$ cat config.mk
export PLATFORM = asap7
export DESIGN_NAME = serial_sub_32
export DESIGN_NICKNAME = d
export VERILOG_FILES = /design/src/rtl/serial_sub_32.sv
export SDC_FILE = /design/constraint.sdc
export NUM_CORES = 1
export LEC_CHECK = 0
export CAP_MARGIN = 10
export CELL_PAD_IN_SITES_DETAIL_PLACEMENT = 1
export CELL_PAD_IN_SITES_GLOBAL_PLACEMENT = 2
export CORE_ASPECT_RATIO = 0.6
export CORE_MARGIN = 1
export CORE_UTILIZATION = 46
export CORNER = BC
export DETAILED_ROUTE_END_ITERATION = 10
export DONT_BUFFER_PORTS = 1
export PLACE_DENSITY = 0.92
export SETUP_SLACK_MARGIN = 40.0
export SYNTH_ARGS = -nofsm -noshare
export SYNTH_HDL_FRONTEND = slang
export SYNTH_SLANG_ARGS = --single-unit
$ cat constraint.sdc
# times in ps, capacitances in fF
create_clock -name clk -period 340 [get_ports clk]
set_clock_uncertainty 10 [all_clocks]
set_input_delay 0 -clock clk [delete_from_list [all_inputs] [get_ports clk]]
set_output_delay 0 -clock clk [all_outputs]
set_load 0.5 [all_outputs]
$ cat src/rtl/serial_sub_32.sv
// Bit-serial subtractor: d = a - b - b_in, BPC bits per clock, LSB first,
// one borrow flop carried between clocks, start/done handshake.
module serial_sub_32 #(
  parameter int WIDTH = 32,
  parameter int BPC   = 1
) (
  input  logic             clk,
  input  logic             rst,
  input  logic             start,
  input  logic [WIDTH-1:0] a,
  input  logic [WIDTH-1:0] b,
  input  logic             b_in,
  output logic             busy,
  output logic             done,
  output logic [WIDTH-1:0] d,
  output logic             b_out,
  output logic             ovf,
  output logic [1:0]       state_dbg
);

  localparam int N  = WIDTH / BPC;
  localparam int CW = (N > 1) ? $clog2(N) : 1;

  // Handshake: start is a request sampled only in IDLE; no ready is exposed,
  // busy=1 means any start is dropped. done is a one-cycle valid for d/b_out/ovf.
  typedef enum logic [1:0] {
    ST_IDLE = 2'd0,
    ST_RUN  = 2'd1,
    ST_DONE = 2'd2
  } state_t;

  state_t           state_q, state_d;
  logic [CW-1:0]    count_q, count_d;
  logic [WIDTH-1:0] a_sh_q, a_sh_d;
  logic [WIDTH-1:0] b_sh_q, b_sh_d;
  logic [WIDTH-1:0] res_q, res_d;
  logic             br_q, br_d;
  logic             a_msb_q, a_msb_d;
  logic             b_msb_q, b_msb_d;
  logic             busy_q, busy_d;
  logic             done_q, done_d;
  logic [WIDTH-1:0] d_q, d_d;
  logic             b_out_q, b_out_d;
  logic             ovf_q, ovf_d;

  logic [BPC-1:0]   diff_c;
  logic             br_c;
  logic [WIDTH-1:0] res_next;

  // Ripple borrow chain over the BPC low bits of the operand shift registers.
  always_comb begin
    diff_c = '0;
    br_c   = br_q;
    for (int i = 0; i < BPC; i++) begin
      diff_c[i] = a_sh_q[i] ^ b_sh_q[i] ^ br_c;
      br_c      = (~a_sh_q[i] & b_sh_q[i]) | (~(a_sh_q[i] ^ b_sh_q[i]) & br_c);
    end
    res_next = {diff_c, res_q[WIDTH-1:BPC]};
  end

  always_comb begin
    state_d = state_q;
    count_d = count_q;
    a_sh_d  = a_sh_q;
    b_sh_d  = b_sh_q;
    res_d   = res_q;
    br_d    = br_q;
    a_msb_d = a_msb_q;
    b_msb_d = b_msb_q;
    busy_d  = busy_q;
    done_d  = 1'b0;
    d_d     = d_q;
    b_out_d = b_out_q;
    ovf_d   = ovf_q;
    case (state_q)
      ST_IDLE: begin
        if (start) begin
          a_sh_d  = a;
          b_sh_d  = b;
          br_d    = b_in;
          a_msb_d = a[WIDTH-1];
          b_msb_d = b[WIDTH-1];
          count_d = '0;
          busy_d  = 1'b1;
          state_d = ST_RUN;
        end
      end
      ST_RUN: begin
        a_sh_d  = a_sh_q >> BPC;
        b_sh_d  = b_sh_q >> BPC;
        res_d   = res_next;
        br_d    = br_c;
        count_d = count_q + CW'(1);
        // Last chunk: publish the full result straight from the chain.
        if (count_q == CW'(N - 1)) begin
          count_d = '0;
          state_d = ST_DONE;
          done_d  = 1'b1;
          d_d     = res_next;
          b_out_d = br_c;
          ovf_d   = (a_msb_q != b_msb_q) && (res_next[WIDTH-1] != a_msb_q);
        end
      end
      ST_DONE: begin
        busy_d  = 1'b0;
        state_d = ST_IDLE;
      end
      default: begin
        busy_d  = 1'b0;
        state_d = ST_IDLE;
      end
    endcase
  end

  always_ff @(posedge clk) begin
    if (rst) begin
      state_q <= ST_IDLE;
      count_q <= '0;
      a_sh_q  <= '0;
      b_sh_q  <= '0;
      res_q   <= '0;
      br_q    <= 1'b0;
      a_msb_q <= 1'b0;
      b_msb_q <= 1'b0;
      busy_q  <= 1'b0;
      done_q  <= 1'b0;
      d_q     <= '0;
      b_out_q <= 1'b0;
      ovf_q   <= 1'b0;
    end else begin
      state_q <= state_d;
      count_q <= count_d;
      a_sh_q  <= a_sh_d;
      b_sh_q  <= b_sh_d;
      res_q   <= res_d;
      br_q    <= br_d;
      a_msb_q <= a_msb_d;
      b_msb_q <= b_msb_d;
      busy_q  <= busy_d;
      done_q  <= done_d;
      d_q     <= d_d;
      b_out_q <= b_out_d;
      ovf_q   <= ovf_d;
    end
  end

  assign busy      = busy_q;
  assign done      = done_q;
  assign d         = d_q;
  assign b_out     = b_out_q;
  assign ovf       = ovf_q;
  assign state_dbg = state_q;

endmodule

# == After elaboration in Yosys (flattened, before gate mapping) ==
# Index checks and enable logic that the tools add are counted.
# op_classes
add_sub_neg,1
n_mux,15
n_eq_ne,6
n_reduce_logical,9
n_bitwise,8
# op_table
cell,count
one-hot mux 32 bit (2 select lines),2
two-way mux 32 bit,2
two-way mux 5 bit,2
one-hot mux 5 bit (2 select lines),1
AND reduction 2 bit,5
"adder 5 x 1 -> 5 bit, second input constant",1
"equality test 5 bit, second input constant",1
two-way mux 2 bit,2
"!= test 2 bit, second input constant",2
one-hot mux 1 bit (2 select lines),2
one-hot mux 2 bit (2 select lines),1
two-way mux 1 bit,3
inverter 1 bit,3
AND 1 bit,2
"equality test 2 x 1 -> 1 bit, second input constant",1
zero test 2 bit,1
!= test 1 bit,2
nonzero test 2 bit,1
OR reduction 2 bit,1
XOR 1 bit,2
logical AND 1 bit,1
OR 1 bit,1
# totals
out_inout_bits,38
reg_bits,142

# == Depth between registers and ports, before layout ==
# Gate-level depths: netlist (run 1).
# depth
word_depth,5
ltp_mapped,7

# == Worst setup path before layout (run 1) ==
# Ideal clock, no wire load.
# synth_timing
path_type,flip-flop to flip-flop
startpoint,register count_q[0]
endpoint,"register d_q[10], in the netlist d[10]"
path_slack_ps,144.6
n_path_buf,2
required_ps,314.8
path_stages_with_launch,7
synth_period_minus_slack_ps,195.4
arrival_time_ps,170.2
path_cell_list,DFFHQNx1 -> OR5x1 -> OR3x1 -> BUFx6f -> BUFx12f -> NAND2x1 -> OA211x2
# synth_between
elab_chain_cells,2
# synth_rtl
item,line_no,rtl
from (decl),33,"logic [CW-1:0] count_q, count_d;"
from (signal assigned),132,count_q <= count_d;
equality test 5 bit,95,if (count_q == CW'(N - 1)) begin
AND reduction 2 bit (no source line),-,
to (signal assigned),127,d_q <= '0;
to (signal assigned),141,d_q <= d_d;
to (decl),42,"logic [WIDTH-1:0] d_q, d_d;"
# Every way passes these cells.
# A chain may end at the register's enable or synchronous reset.

# == Final worst setup path (run 1) ==
# layout_timing
startpoint,"register state_q[0], in the netlist state_dbg[0]"
endpoint,register a_sh_q[15]
# layout_between
elab_chain_cells,3
# layout_rtl
item,line_no,rtl
from (decl),32,"state_t state_q, state_d;"
from (signal assigned),131,state_q <= state_d;
equality test 2 x 1 -> 1 bit / zero test 2 bit (equally long branches),75,case (state_q)
nonzero test 2 bit (no source line) / != test 2 bit (equally long branches),-,
AND reduction 2 bit (no source line),-,
to (signal assigned),133,a_sh_q <= a_sh_d;
to (decl),34,"logic [WIDTH-1:0] a_sh_q, a_sh_d;"
# Parallel ways exist; a longest one is shown, timed or not.

==> results of run 1 <==
==> power breakdown <==
group	total (uW)	switching, uW	internal (uW)
clock network	828	262	566
logic	298	132	166
registers	695	22.2	673
total	1820	417	1410
==> worst max-delay path, delay by kind of cell, from the launching register on <==
family | cells | cell delay [ps]
buffers and inverters | 3 | 62
AOI/OAI and AO/OA | 3 | 149
DFF | 1 | 46
==> state kept, by name (all words and copies together), names as in the netlist <==
| name | flops |
|---|---|
| done | 1 |
| a_sh_q | 32 |
| busy | 1 |
| b_sh_q | 32 |
| br_q | 1 |
| b_msb_q | 1 |
| res_q | 31 |
| a_msb_q | 1 |
| count_q | 5 |
| ovf | 1 |
| b_out | 1 |
| state_dbg | 2 |
| d | 32 |
==> cells in the final DEF (no fill, tap or decap), types with 2 or more instances in the layout <==
master	Yosys	final
BUFx24	0	5
BUFx8	0	2
NAND2x1	36	35
BUFx12	0	3
AOI211x1	63	63
INVx3	1	3
BUFx2	54	313
INVx1	75	75
NOR2x1	6	6
BUFx6f	2	4
NOR3x1	3	3
BUFx10	0	16
OA21x2	9	9
AO21x1	32	32
BUFx3	9	6
OR3x1	9	8
BUFx4f	0	4
AND2x2	4	4
OA211x2	129	129
DFFHQNx1	141	140
OAI21x1	63	63
AND3x1	4	4
==> per-layer routing <==
metal | vias up | global-route usage (%)
M7 | - | 0
M6 | 0 | 0
M5 | 0 | 2.47
M4 | 96 | 3.97
M3 | 385 | 18.0
M2 | 4129 | 21.6
M1 | 2872 | -
==> repair_timing <==
item,4_1_cts,5_1_grt
hold buffers,143,171
setup buffers,0,0
hold endpoints to repair,73,71
==> final timing paths <==
path / to / slack [ps] / from
setup / recovery: a_sh_q[15] / 45 / state_dbg[0]
hold reg to reg: b_sh_q[21] / 30 / b_sh_q[21]
hold / removal: b_sh_q[20] / -20 / b[20]
setup reg to reg: a_sh_q[15] / 45 / state_dbg[0]
==> cells in the mapped netlist (all sizes together) <==
cell	n	area, sq um
OR3	9	0.787
AND2	4	0.350
OR2	1	0.0875
OA21	9	0.919
AO32	1	0.117
AND3	4	0.350
OAI21	63	7.35
DFFHQN	141	41.1
BUF	68	5.64
OR5	1	0.117
AOI21	1	0.117
NOR3	3	0.481
AO21	32	2.80
FA	1	0.204
INV	77	3.41
AOI211	63	11.0
OA211	129	15.0
NAND2	36	3.15
NOR2	6	0.525
==> stage by stage <==
stage | total power (uW) | hold slack [ps] | instances
after floorplan | 875 | 3.91 | 649
after CTS | 1760 | -60.7 | 846
after global routing | 1860 | -20.2 | 1017
after global placement | 874 | -8.32 | 671
final | 1820 | -19.6 | 1017
after detailed placement | 877 | -9.57 | 671
==> cells by family after synthesis <==
group                      Yosys count  share of synthesized area [%]
DFF                                141                           43.9
adders and majority gates            1                          0.218
AOI/OAI and AO/OA                  298                           39.9
and+or+nand+nor                     64                           6.25
buffers and inverters              145                           9.67
==> cell type report <==
class                           count  area (sq um)
Fill cell                        1393          76.8
Timing Repair Buffer              324          24.2
Clock inverter                      2         0.146
Multi-Input combinational cell    363          43.5
Clock buffer                       30          6.79
Sequential cell                   141          41.1
Tap cell                           80          2.33
Inverter                           77          3.41
==> qor.yml, run 1 <==
finish:
  n_antenna_cell: 0
  nets: 993
  final_layout_size_suffix_gt1_share_pct: 53.8
  finalCoreUtilization_pct: 61.3
  areaGrowthSynthToFinish_pct: 29.8
  final_cell_area_sq_um: 122
cts:
  cts.clk_slew.worst_paths_ps: 13
  clock_tree_from_tritoncts: "done"
  cts_sinks: 141
  clk_path_buf_depth: 2
  cts-htree-levels: 4
  clock_insertion_delay_at_the_later_pin_of_the_skew_report_ps: 62
  numCtsBuffers: 17
  cts-root-buf: "BUFx4"
yosys:
  mean_area_per_synthesized_cell_sq_um: 0.144
  yosysSeqAreaShare_pct: 43.9
  yosys_register_bits: 141
  post_synth_instance_area_sq_um: 93.6
  syn_nets: 718
  yosys_warnings: 1
  yosysUniqueCellTypes: 25
  syn_inst: 649
critical_path:
  worstSetupPathType: "flip-flop to flip-flop"
  timing.critical_path.slowest_stage_cell: "OA21x2"
  critical_path_endpoint_category: "flip-flop"
  cp-start-kind: "flip-flop"
  worst_path_most_repeated_cell: "BUFx2"
  crit_path_cell_trace: "INVx3 > OA21x2 > OA211x2 > BUFx2 > AOI211x1 > BUFx2"
  reg2reg_depth: 6
  worstPathMaxFanout: 68
  critical_path_data_arrival_time_ps: 339
  max_stage_delay_ps: 76
  cp.required_ps: 384
drt:
  route.detailed.vias_per_inst: 7.36
  maxUsedRoutingLayer: "M5"
  number_of_drc_violations_after_detailed_routing_iteration_0: 230
  drt.antenna.violating_nets: 0
  wl_m3_um: 1250
  wl_m4_um: 194
  drcViolationCount: 0
  average_detailed_routed_wire_length_per_instance_um: 2.38
  total_number_of_vias: 7482
  drt_first_pass_iters: 4
  route.layer.m2.wl_um: 900
  drt-total-wl_um: 2420
power:
  total_leakage_power_uw: 0.0687
  p_per_area_nw_per_um2: 15000
  power.ir.vdd_worst_v: 0.00608
floorplan:
  core-area_sq_um: 198
  floorplan.initialDensity_pct: 47.2
  fp.dieW_um: 20.4
  placement_rows: 40
  die-area_sq_um: 266
  boundaryPins: 106
  fp.dieH_um: 13.0
global_routing:
  grt.overflow.total: 0
  groute.usage.overall_pct: 9.42
  grt_pass1_wl_um: 3230
  via_count_of_the_first_global_routing_pass: 6476
  largest_net_degree_at_the_start_of_global_routing: 72
timing:
  report.final.setup_viol: 0
  final_critical_path_setup_slack_ps: 45.1
  tightest_slew_ps: 173
  tightest_hold_margin_ps: -19.6
  final.min_clock_period_ps: 295
  final-max-slew-violation-count: 0
  clock.fmax_ghz: 3.39
  rsz0062_at_grt: "false"
  finalHoldViolations: 28
  final.setup.tns_ps: 0
  timing.final.crit_share_pct: 86.7
  worst_slew_margin_relative_to_its_limit_pct: 46.0
place:
  post_dp_cell_area_sq_um: 91.5
  finalWeightedCongestion: 0.548
  dpl_worst_slack_ps: 77.4
  dp.final_hpwl_um: 1130
  portBuffers: 0
status:
  failed_checks: "negative hold slack"
  status: "complete, but fails checks"
worst_hold_path:
  hold_path_depth: 6
  worst_hold_path_type: "input port to flip-flop"
run:
  cap_violations: 0
Power figures use the tool's default switching activity.
==> run 2: changes to the inputs <==
--- a/config.mk
+++ b/config.mk
@@ -12,8 +12,10 @@
 export CORE_MARGIN = 1
 export CORE_UTILIZATION = 46
 export CORNER = BC
+export CTS_BUF_LIST = BUFx4_ASAP7_75t_R BUFx8_ASAP7_75t_R BUFx16f_ASAP7_75t_R
 export DETAILED_ROUTE_END_ITERATION = 10
 export DONT_BUFFER_PORTS = 1
+export MAX_ROUTING_LAYER = M5
 export PLACE_DENSITY = 0.92
 export SETUP_SLACK_MARGIN = 40.0
 export SYNTH_ARGS = -nofsm -noshare
==> run 2 against run 1 <==
The run still ends with negative hold slack unresolved. Critical path depth is the same. Clock-buffer cell count shrank 8. Register-to-register slack gained 5 ps. Total power grew 3.4%. Wire length shrank 1.6%. Sequential share of layout area is essentially flat. Cell count shrank 0.29%. Via count shrank 1.8%. Hold slack lost 17 ps. Critical path type unchanged.
==> qor.yml, run 2 (synthesis gave the netlist of run 1 again) <==
drt:
  drt_first_pass_iters: 4  # unchanged
  wl_m4_um: 175  # -9.8%
  drt.antenna.violating_nets: 0  # unchanged
  drcViolationCount: 0  # unchanged
  number_of_drc_violations_after_detailed_routing_iteration_0: 296  # +29%
  drt-total-wl_um: 2380  # -1.6%
  total_number_of_vias: 7348  # -1.8%
  maxUsedRoutingLayer: "M5"
  route.layer.m2.wl_um: 923  # +2.6%
  route.detailed.vias_per_inst: 7.25  # -1.5%
  average_detailed_routed_wire_length_per_instance_um: 2.35  # -1.3%
  wl_m3_um: 1200  # -3.8%
finish:
  n_antenna_cell: 0  # unchanged
  final_cell_area_sq_um: 122  # +0.14%
  finalCoreUtilization_pct: 61.4  # +0.088 points
  multi_input_comb_area_sq_um: 43.5  # unchanged
  final_layout_size_suffix_gt1_share_pct: 53.6  # -0.15 points
  mostFrequentLayoutCell: "BUFx2"
  fin_cells: 1014  # -0.29%
  fillerInstances: 1408  # +1.1%
  areaGrowthSynthToFinish_pct: 30.0
  nets: 990  # -0.30%
  area.sequential_sq_um: 41.1  # unchanged
  final_cell_mix: "BUFx2, DFFHQNx1, OA211x2, INVx1"
critical_path:
  critical_path_data_arrival_time_ps: 348  # +9 ps
  crit_start: "state_dbg[0]"
  cp.required_ps: 398  # +14 ps
  worstPathMaxFanout: 68  # unchanged
  timing.rr.end: "b_sh_q[23]"
  worstSetupPathType: "flip-flop to flip-flop"
  reg2reg_depth: 6  # unchanged
  reg2reg_setup_slack_ps: 50  # +5 ps
  reg_to_reg_start: "state_dbg[0]"
  cp-start-kind: "flip-flop"
  critical_path_endpoint_category: "flip-flop"
timing:
  tightest_slew_ps: 157  # -15.9 ps
  final-max-slew-violation-count: 0  # unchanged
  final.min_clock_period_ps: 290  # -4.55 ps
  final.setup.tns_ps: 0  # unchanged
  report.final.setup_viol: 0  # unchanged
  tightest_hold_margin_ps: -36.4  # -16.8 ps
  rsz0062_at_grt: "false"
  worst_slew_margin_relative_to_its_limit_pct: 51.0  # +5.0 points
  timing.final.crit_share_pct: 85.4  # -1.3 points
  finalHoldViolations: 50  # +79%
  clock.fmax_ghz: 3.44  # +1.6%
floorplan:
  floorplan.initialDensity_pct: 47.2  # unchanged
  fp.dieH_um: 13.0  # unchanged
  boundaryPins: 106  # unchanged
  core-area_sq_um: 198  # unchanged
  placement_rows: 40  # unchanged
  fp.dieW_um: 20.4  # unchanged
  die-area_sq_um: 266  # unchanged
cts:
  clock_insertion_delay_at_the_later_pin_of_the_skew_report_ps: 81  # +18 ps
  cts-root-buf: "BUFx4"
  clock_tree_from_tritoncts: "done"
  cts-htree-levels: 4  # unchanged
  cts_sinks: 141  # unchanged
  cts.clk_slew.worst_paths_ps: 11  # -2 ps
  clk_path_buf_depth: 2  # unchanged
  numCtsBuffers: 17  # unchanged
  post-cts-setup-buffers: 0  # unchanged
worst_hold_path:
  worst_hold_path_type: "input port to flip-flop"
  hold_path_depth: 6  # unchanged
  beginning_of_the_worst_hold_path: "b[0]"
  min_to: "b_sh_q[0]"
global_routing:
  grt.overflow.total: 0  # unchanged
  via_count_of_the_first_global_routing_pass: 6354  # -1.9%
  grt_pass1_wl_um: 3180  # -1.3%
  groute.usage.overall_pct: 12.2  # +2.7 points
  largest_net_degree_at_the_start_of_global_routing: 72  # unchanged
status:
  failed_checks: "negative hold slack"
  status: "complete, but fails checks"
place:
  finalWeightedCongestion: 0.571  # +4.3%
  post_dp_cell_area_sq_um: 91.5  # unchanged
  placed_cells: 671  # unchanged
  portBuffers: 0  # unchanged
  dp.final_hpwl_um: 1130  # -0.80%
run:
  cap_violations: 0  # unchanged
power:
  p_per_area_nw_per_um2: 15500  # +3.2%
  total_leakage_power_uw: 0.0692  # +0.69%
  power.ir.vdd_worst_v: 0.00547  # -10%
-- run 2: routing by layer --
layer / global-route usage [%] / vias up
M1: - / 2866
M2: 22.1 / 4024
M3: 17.5 / 370
M4: 3.19 / 88
M5: 2.78 / 0
M6: - / 0
M7: - / -
-- run 2: cell type report --
class / count / share of cell area (%)
inverter: 77 / 2.80
clock inverter: 10 / 0.707
multi-input combinational: 363 / 35.7
tap: 80 / 1.92
clock buffer: 22 / 5.32
timing repair buffer: 321 / 19.7
sequential: 141 / 33.8
-- run 2: worst max-delay path by stage --
stage / endpoint / slack, ps / depth (start not counted)
finish: b_sh_q[23] / 50 / 6
global route: b_sh_q[19] / 42 / 6
CTS: a_sh_q[26] / 64 / 6
detailed placement: d[5] / 77 / 5
global placement: d[5] / 80 / 5
floorplan: d[10] / 145 / 6
-- run 2: stage by stage --
stage / setup slack [ps] / power, uW
after floorplan: 145 / 875
after global routing: 42.0 / 1920
final: 49.6 / 1880
after global placement: 79.8 / 874
after detailed placement: 76.6 / 877
after CTS: 64.2 / 1810
-- run 2: timing repair --
| item | 4_1_cts | 5_1_grt |
|---|---|---|
| endpoints found under the hold margin | 139 | 70 |
| endpoints found under the setup margin | 0 | 0 |
| hold buffers | 141 | 170 |
-- run 2: report_power, final --
part	internal [uW]	switching (uW)	total, uW
registers	673	22.3	696
logic	164	131	295
clock network	576	317	893
-- run 2: worst max-delay path, stage by stage, from the launching register on --
cell,delay (ps)
DFFHQNx2,46
INVx3,24
OA21x2,72
OA211x2,62
BUFx2,16
AOI211x1,10
BUFx2,18
==> run 3: changes to the inputs <==
--- a/config.mk
+++ b/config.mk
@@ -5,18 +5,19 @@
 export SDC_FILE = /design/constraint.sdc
 export NUM_CORES = 1
 export LEC_CHECK = 0
+export ABC_AREA = 1
 export CAP_MARGIN = 10
 export CELL_PAD_IN_SITES_DETAIL_PLACEMENT = 1
 export CELL_PAD_IN_SITES_GLOBAL_PLACEMENT = 2
 export CORE_ASPECT_RATIO = 0.6
 export CORE_MARGIN = 1
-export CORE_UTILIZATION = 46
+export CORE_UTILIZATION = 44
 export CORNER = BC
 export CTS_BUF_LIST = BUFx4_ASAP7_75t_R BUFx8_ASAP7_75t_R BUFx16f_ASAP7_75t_R
 export DETAILED_ROUTE_END_ITERATION = 10
 export DONT_BUFFER_PORTS = 1
 export MAX_ROUTING_LAYER = M5
-export PLACE_DENSITY = 0.92
+export PLACE_DENSITY = 0.91
 export SETUP_SLACK_MARGIN = 40.0
 export SYNTH_ARGS = -nofsm -noshare
 export SYNTH_HDL_FRONTEND = slang
==> run 3 against run 2 <==
The flow still finishes with violations (negative hold slack). First-iteration DRC count down 52%. Via count down 1.5%. Cell count up 9.6%. Total power up 3.1%. Wire length up 0.13%. Non-clock buffer count up 28. Register-to-register slack better by 2 ps. Synthesized cell count up 7.9%. Sequential power about the same. Critical endpoint is now a_sh_q[17]. Largest cell class unchanged. Highest routed layer unchanged.
==> qor.yml, run 3 <==
critical_path:
  worstPathMaxFanout: 50  # -26%
  cp.required_ps: 398  # about the same
  reg2reg_setup_slack_ps: 51  # +2 ps
  critical_path_endpoint_category: "flip-flop"
  crit_start: "state_dbg[1]"
  worst_path_most_repeated_cell: "BUFx2"
  timing.critical_path.slowest_stage_cell: "DFFHQNx1"
  worstSetupPathType: "flip-flop to flip-flop"
  critical_path_data_arrival_time_ps: 347  # about the same
  timing.critical_path.to: "a_sh_q[17]"
  crit_path_cell_trace: "INVx3 > NOR2x2 > INVx3 > BUFx6f > NAND2x1 > BUFx2 > BUFx2 > BUFx2 > AOI21x1 > BUFx2 > BUFx2"
  reg_to_reg_start: "state_dbg[1]"
  max_stage_delay_ps: 53  # -19 ps
  reg2reg_depth: 11  # +5
  cp-start-kind: "flip-flop"
  timing.rr.end: "a_sh_q[17]"
finish:
  n_antenna_cell: 0  # unchanged
  multi_input_comb_area_sq_um: 43.0  # -1.1%
  mostFrequentLayoutCell: "BUFx2"
  fillerInstances: 1535  # +9.0%
  area.sequential_sq_um: 41.1  # about the same
  final_cell_mix: "BUFx2, DFFHQNx1, OA21x2, NAND2x1, INVx1"
  nets: 1085  # +9.6%
  areaGrowthSynthToFinish_pct: 34.4
  final_layout_size_suffix_gt1_share_pct: 51.5  # -2.1 points
  finalCoreUtilization_pct: 60.0  # -1.4 points
power:
  total_leakage_power_uw: 0.0752  # +8.7%
  power.ir.vdd_worst_v: 0.00692  # +27%
  total_power_uw: 1940  # +3.1%
  p_per_area_nw_per_um2: 15700  # +1.7%
drt:
  drt_first_pass_iters: 3  # -1
  average_detailed_routed_wire_length_per_instance_um: 2.15  # -8.6%
  drcViolationCount: 0  # unchanged
  drt-total-wl_um: 2390  # +0.13%
  drt.antenna.violating_nets: 0  # unchanged
  number_of_drc_violations_after_detailed_routing_iteration_0: 141  # -52%
  route.detailed.vias_per_inst: 6.52  # -10%
  total_number_of_vias: 7239  # -1.5%
global_routing:
  largest_net_degree_at_the_start_of_global_routing: 70  # -2.8%
  via_count_of_the_first_global_routing_pass: 6263  # -1.4%
  grt.overflow.total: 0  # unchanged
  groute.usage.overall_pct: 11.1  # -1.0 points
  grt_pass1_wl_um: 3060  # -3.8%
cts:
  clock_tree_from_tritoncts: "done"
  cts-root-buf: "BUFx4"
  cts_sinks: 141  # unchanged
  clock_insertion_delay_at_the_later_pin_of_the_skew_report_ps: 81  # about the same
  cts.clk_slew.worst_paths_ps: 11  # about the same
  cts-htree-levels: 4  # unchanged
  number_of_gates_resized_after_cts: 0
  numCtsBuffers: 17  # unchanged
  clk_path_buf_depth: 2  # unchanged
timing:
  tightest_hold_margin_ps: -70.6  # -34.2 ps
  worst_slew_margin_relative_to_its_limit_pct: 36.5  # -15 points
  finalHoldViolations: 40  # -20%
  rsz0062_at_grt: "false"
  final-max-slew-violation-count: 0  # unchanged
  final.setup.tns_ps: 0  # unchanged
  tightest_slew_ps: 203  # +46.4 ps
  final.min_clock_period_ps: 289  # -1.64 ps
  final_critical_path_setup_slack_ps: 51.3  # +1.64 ps
  timing.final.crit_share_pct: 84.9  # -0.48 points
  report.final.setup_viol: 0  # unchanged
  clock.fmax_ghz: 3.46  # +0.57%
status:
  status: "complete, but fails checks"
  failed_checks: "negative hold slack"
place:
  dpl_worst_slack_ps: 102  # +25.6 ps
  portBuffers: 0  # unchanged
  dp.final_hpwl_um: 1100  # -2.7%
  finalWeightedCongestion: 0.591  # +3.4%
yosys:
  yosysTopAreaCellShare_pct: 44.8  # +0.87 points
  async_flop_share_pct: 0  # unchanged
  syn_inst: 700  # +7.9%
  yosysSeqAreaShare_pct: 44.8  # +0.87 points
  synthTopCellsByCount: "DFFHQNx1, OA21x2, NAND2x1, INVx1, AOI21x1"
  syn_nets: 769  # +7.1%
  synth-compound-area-share_pct: 34.4  # -5.5 points
  synth_simple_gate_area_share_pct: 12.2  # +6.0 points
  synthDominantAreaCellType: "DFFHQNx1"
  yosysUniqueCellTypes: 24  # -4.0%
  mean_area_per_synthesized_cell_sq_um: 0.131  # -9.1%
  yosys_register_bits: 141  # unchanged
  synthTopCellsByArea: "DFFHQNx1, OA21x2, NAND2x1, AOI21x1, AO21x1"
  yosys_warnings: 1  # unchanged
  synth_adder_area_share_pct: 0.222  # +0.0043 points
  synth_top_flop_cell: "DFFHQNx1"
  synth_comb_area_leader: "compound AO/OA/AOI/OAI gates"
  most_frequently_used_cell_type_in_the_post_synthesis_netlist: "DFFHQNx1"
  synth_xor_area_share_pct: 0  # unchanged
  post_synth_instance_area_sq_um: 91.8  # -1.9%
floorplan:
  floorplan.initialDensity_pct: 44.6  # -2.6 points
  fp.dieW_um: 20.6  # +1.1%
  boundaryPins: 106  # unchanged
  core-area_sq_um: 206  # +3.7%
  placement_rows: 41  # +2.5%
  die-area_sq_um: 272  # +2.2%
  fp.dieH_um: 13.2  # +1.1%
worst_hold_path:
  worst_hold_path_type: "input port to flip-flop"
run:
  cap_violations: 0  # unchanged
[run 3: changes by cell type after synthesis, moves of 20 or more]
cell / previous run / this run
OA211x2: 129 / 2
OA21x2: 9 / 132
AOI21x1: 1 / 68
NAND2x1: 36 / 102
AOI211x1: 63 / 0
AO21x1: 32 / 66
OAI21x1: 63 / 36
BUFx2: 54 / 34
[run 3: report_power, final]
part | total (uW) | internal (uW) | switching [uW]
clock | 916 | 601 | 315
combinational | 333 | 183 | 150
sequential | 694 | 674 | 20.0
total | 1940 | 1460 | 485
[run 3: worst min path at each step]
stage / startpoint / end / slack [ps] / cells after the start
after global routing: a[16] / a_sh_q[16] / -75 / 3
after global placement: rst / a_sh_q[31] / -6 / 1
after floorplan: a[0] / a_sh_q[0] / -5 / 2
after detailed placement: rst / a_sh_q[31] / -5 / 1
after CTS: a[15] / a_sh_q[15] / -85 / 2
final: a[16] / a_sh_q[16] / -71 / 3
[run 3: kinds of logic (layout without fill, tap and decap cells)]
family,after synthesis,count (layout)
flip-flops,141,141
buffers and inverters,132,461
adder cells (fa/ha/maj),1,1
AND/OR/NAND/NOR,122,122
AO/OA/AOI/OAI,304,304
[run 3: cell type report]
cell class | count | area share [%]
sequential | 141 | 33.3
timing repair buffer | 349 | 20.8
tap | 82 | 1.94
clock buffer | 23 | 5.51
inverter | 80 | 2.91
clock inverter | 9 | 0.626
multi-input combinational | 427 | 34.9
[run 3: worst max-delay path, delay by kind of cell (launching register included)]
kind | cells | cell delay, ps
AO/OA/AOI/OAI | 1 | 8
buffers and inverters | 8 | 147
flip-flops | 1 | 53
AND/OR/NAND/NOR | 2 | 28
[run 3: repair_timing]
action | CTS | global route
setup buffers | 0 | 0
endpoints found under the setup margin | 0 | 0
endpoints found under the hold margin | 94 | 69
hold buffers | 156 | 186
[run 3: layer usage]
metal	GRT usage, %	routed length, um	vias up
M7	-	0	-
M6	-	0	0
M5	2.75	78	0
M4	3.22	124	82
M3	15.6	1260	259
M2	20.5	925	3979
M1	-	-	2919
[run 3: metrics by stage]
stage	area, sq um	std cells
detailed placement	90.9	737
floorplan	91.8	700
finish	123	1111
CTS	110	925
global route	123	1111
global placement	90.9	737
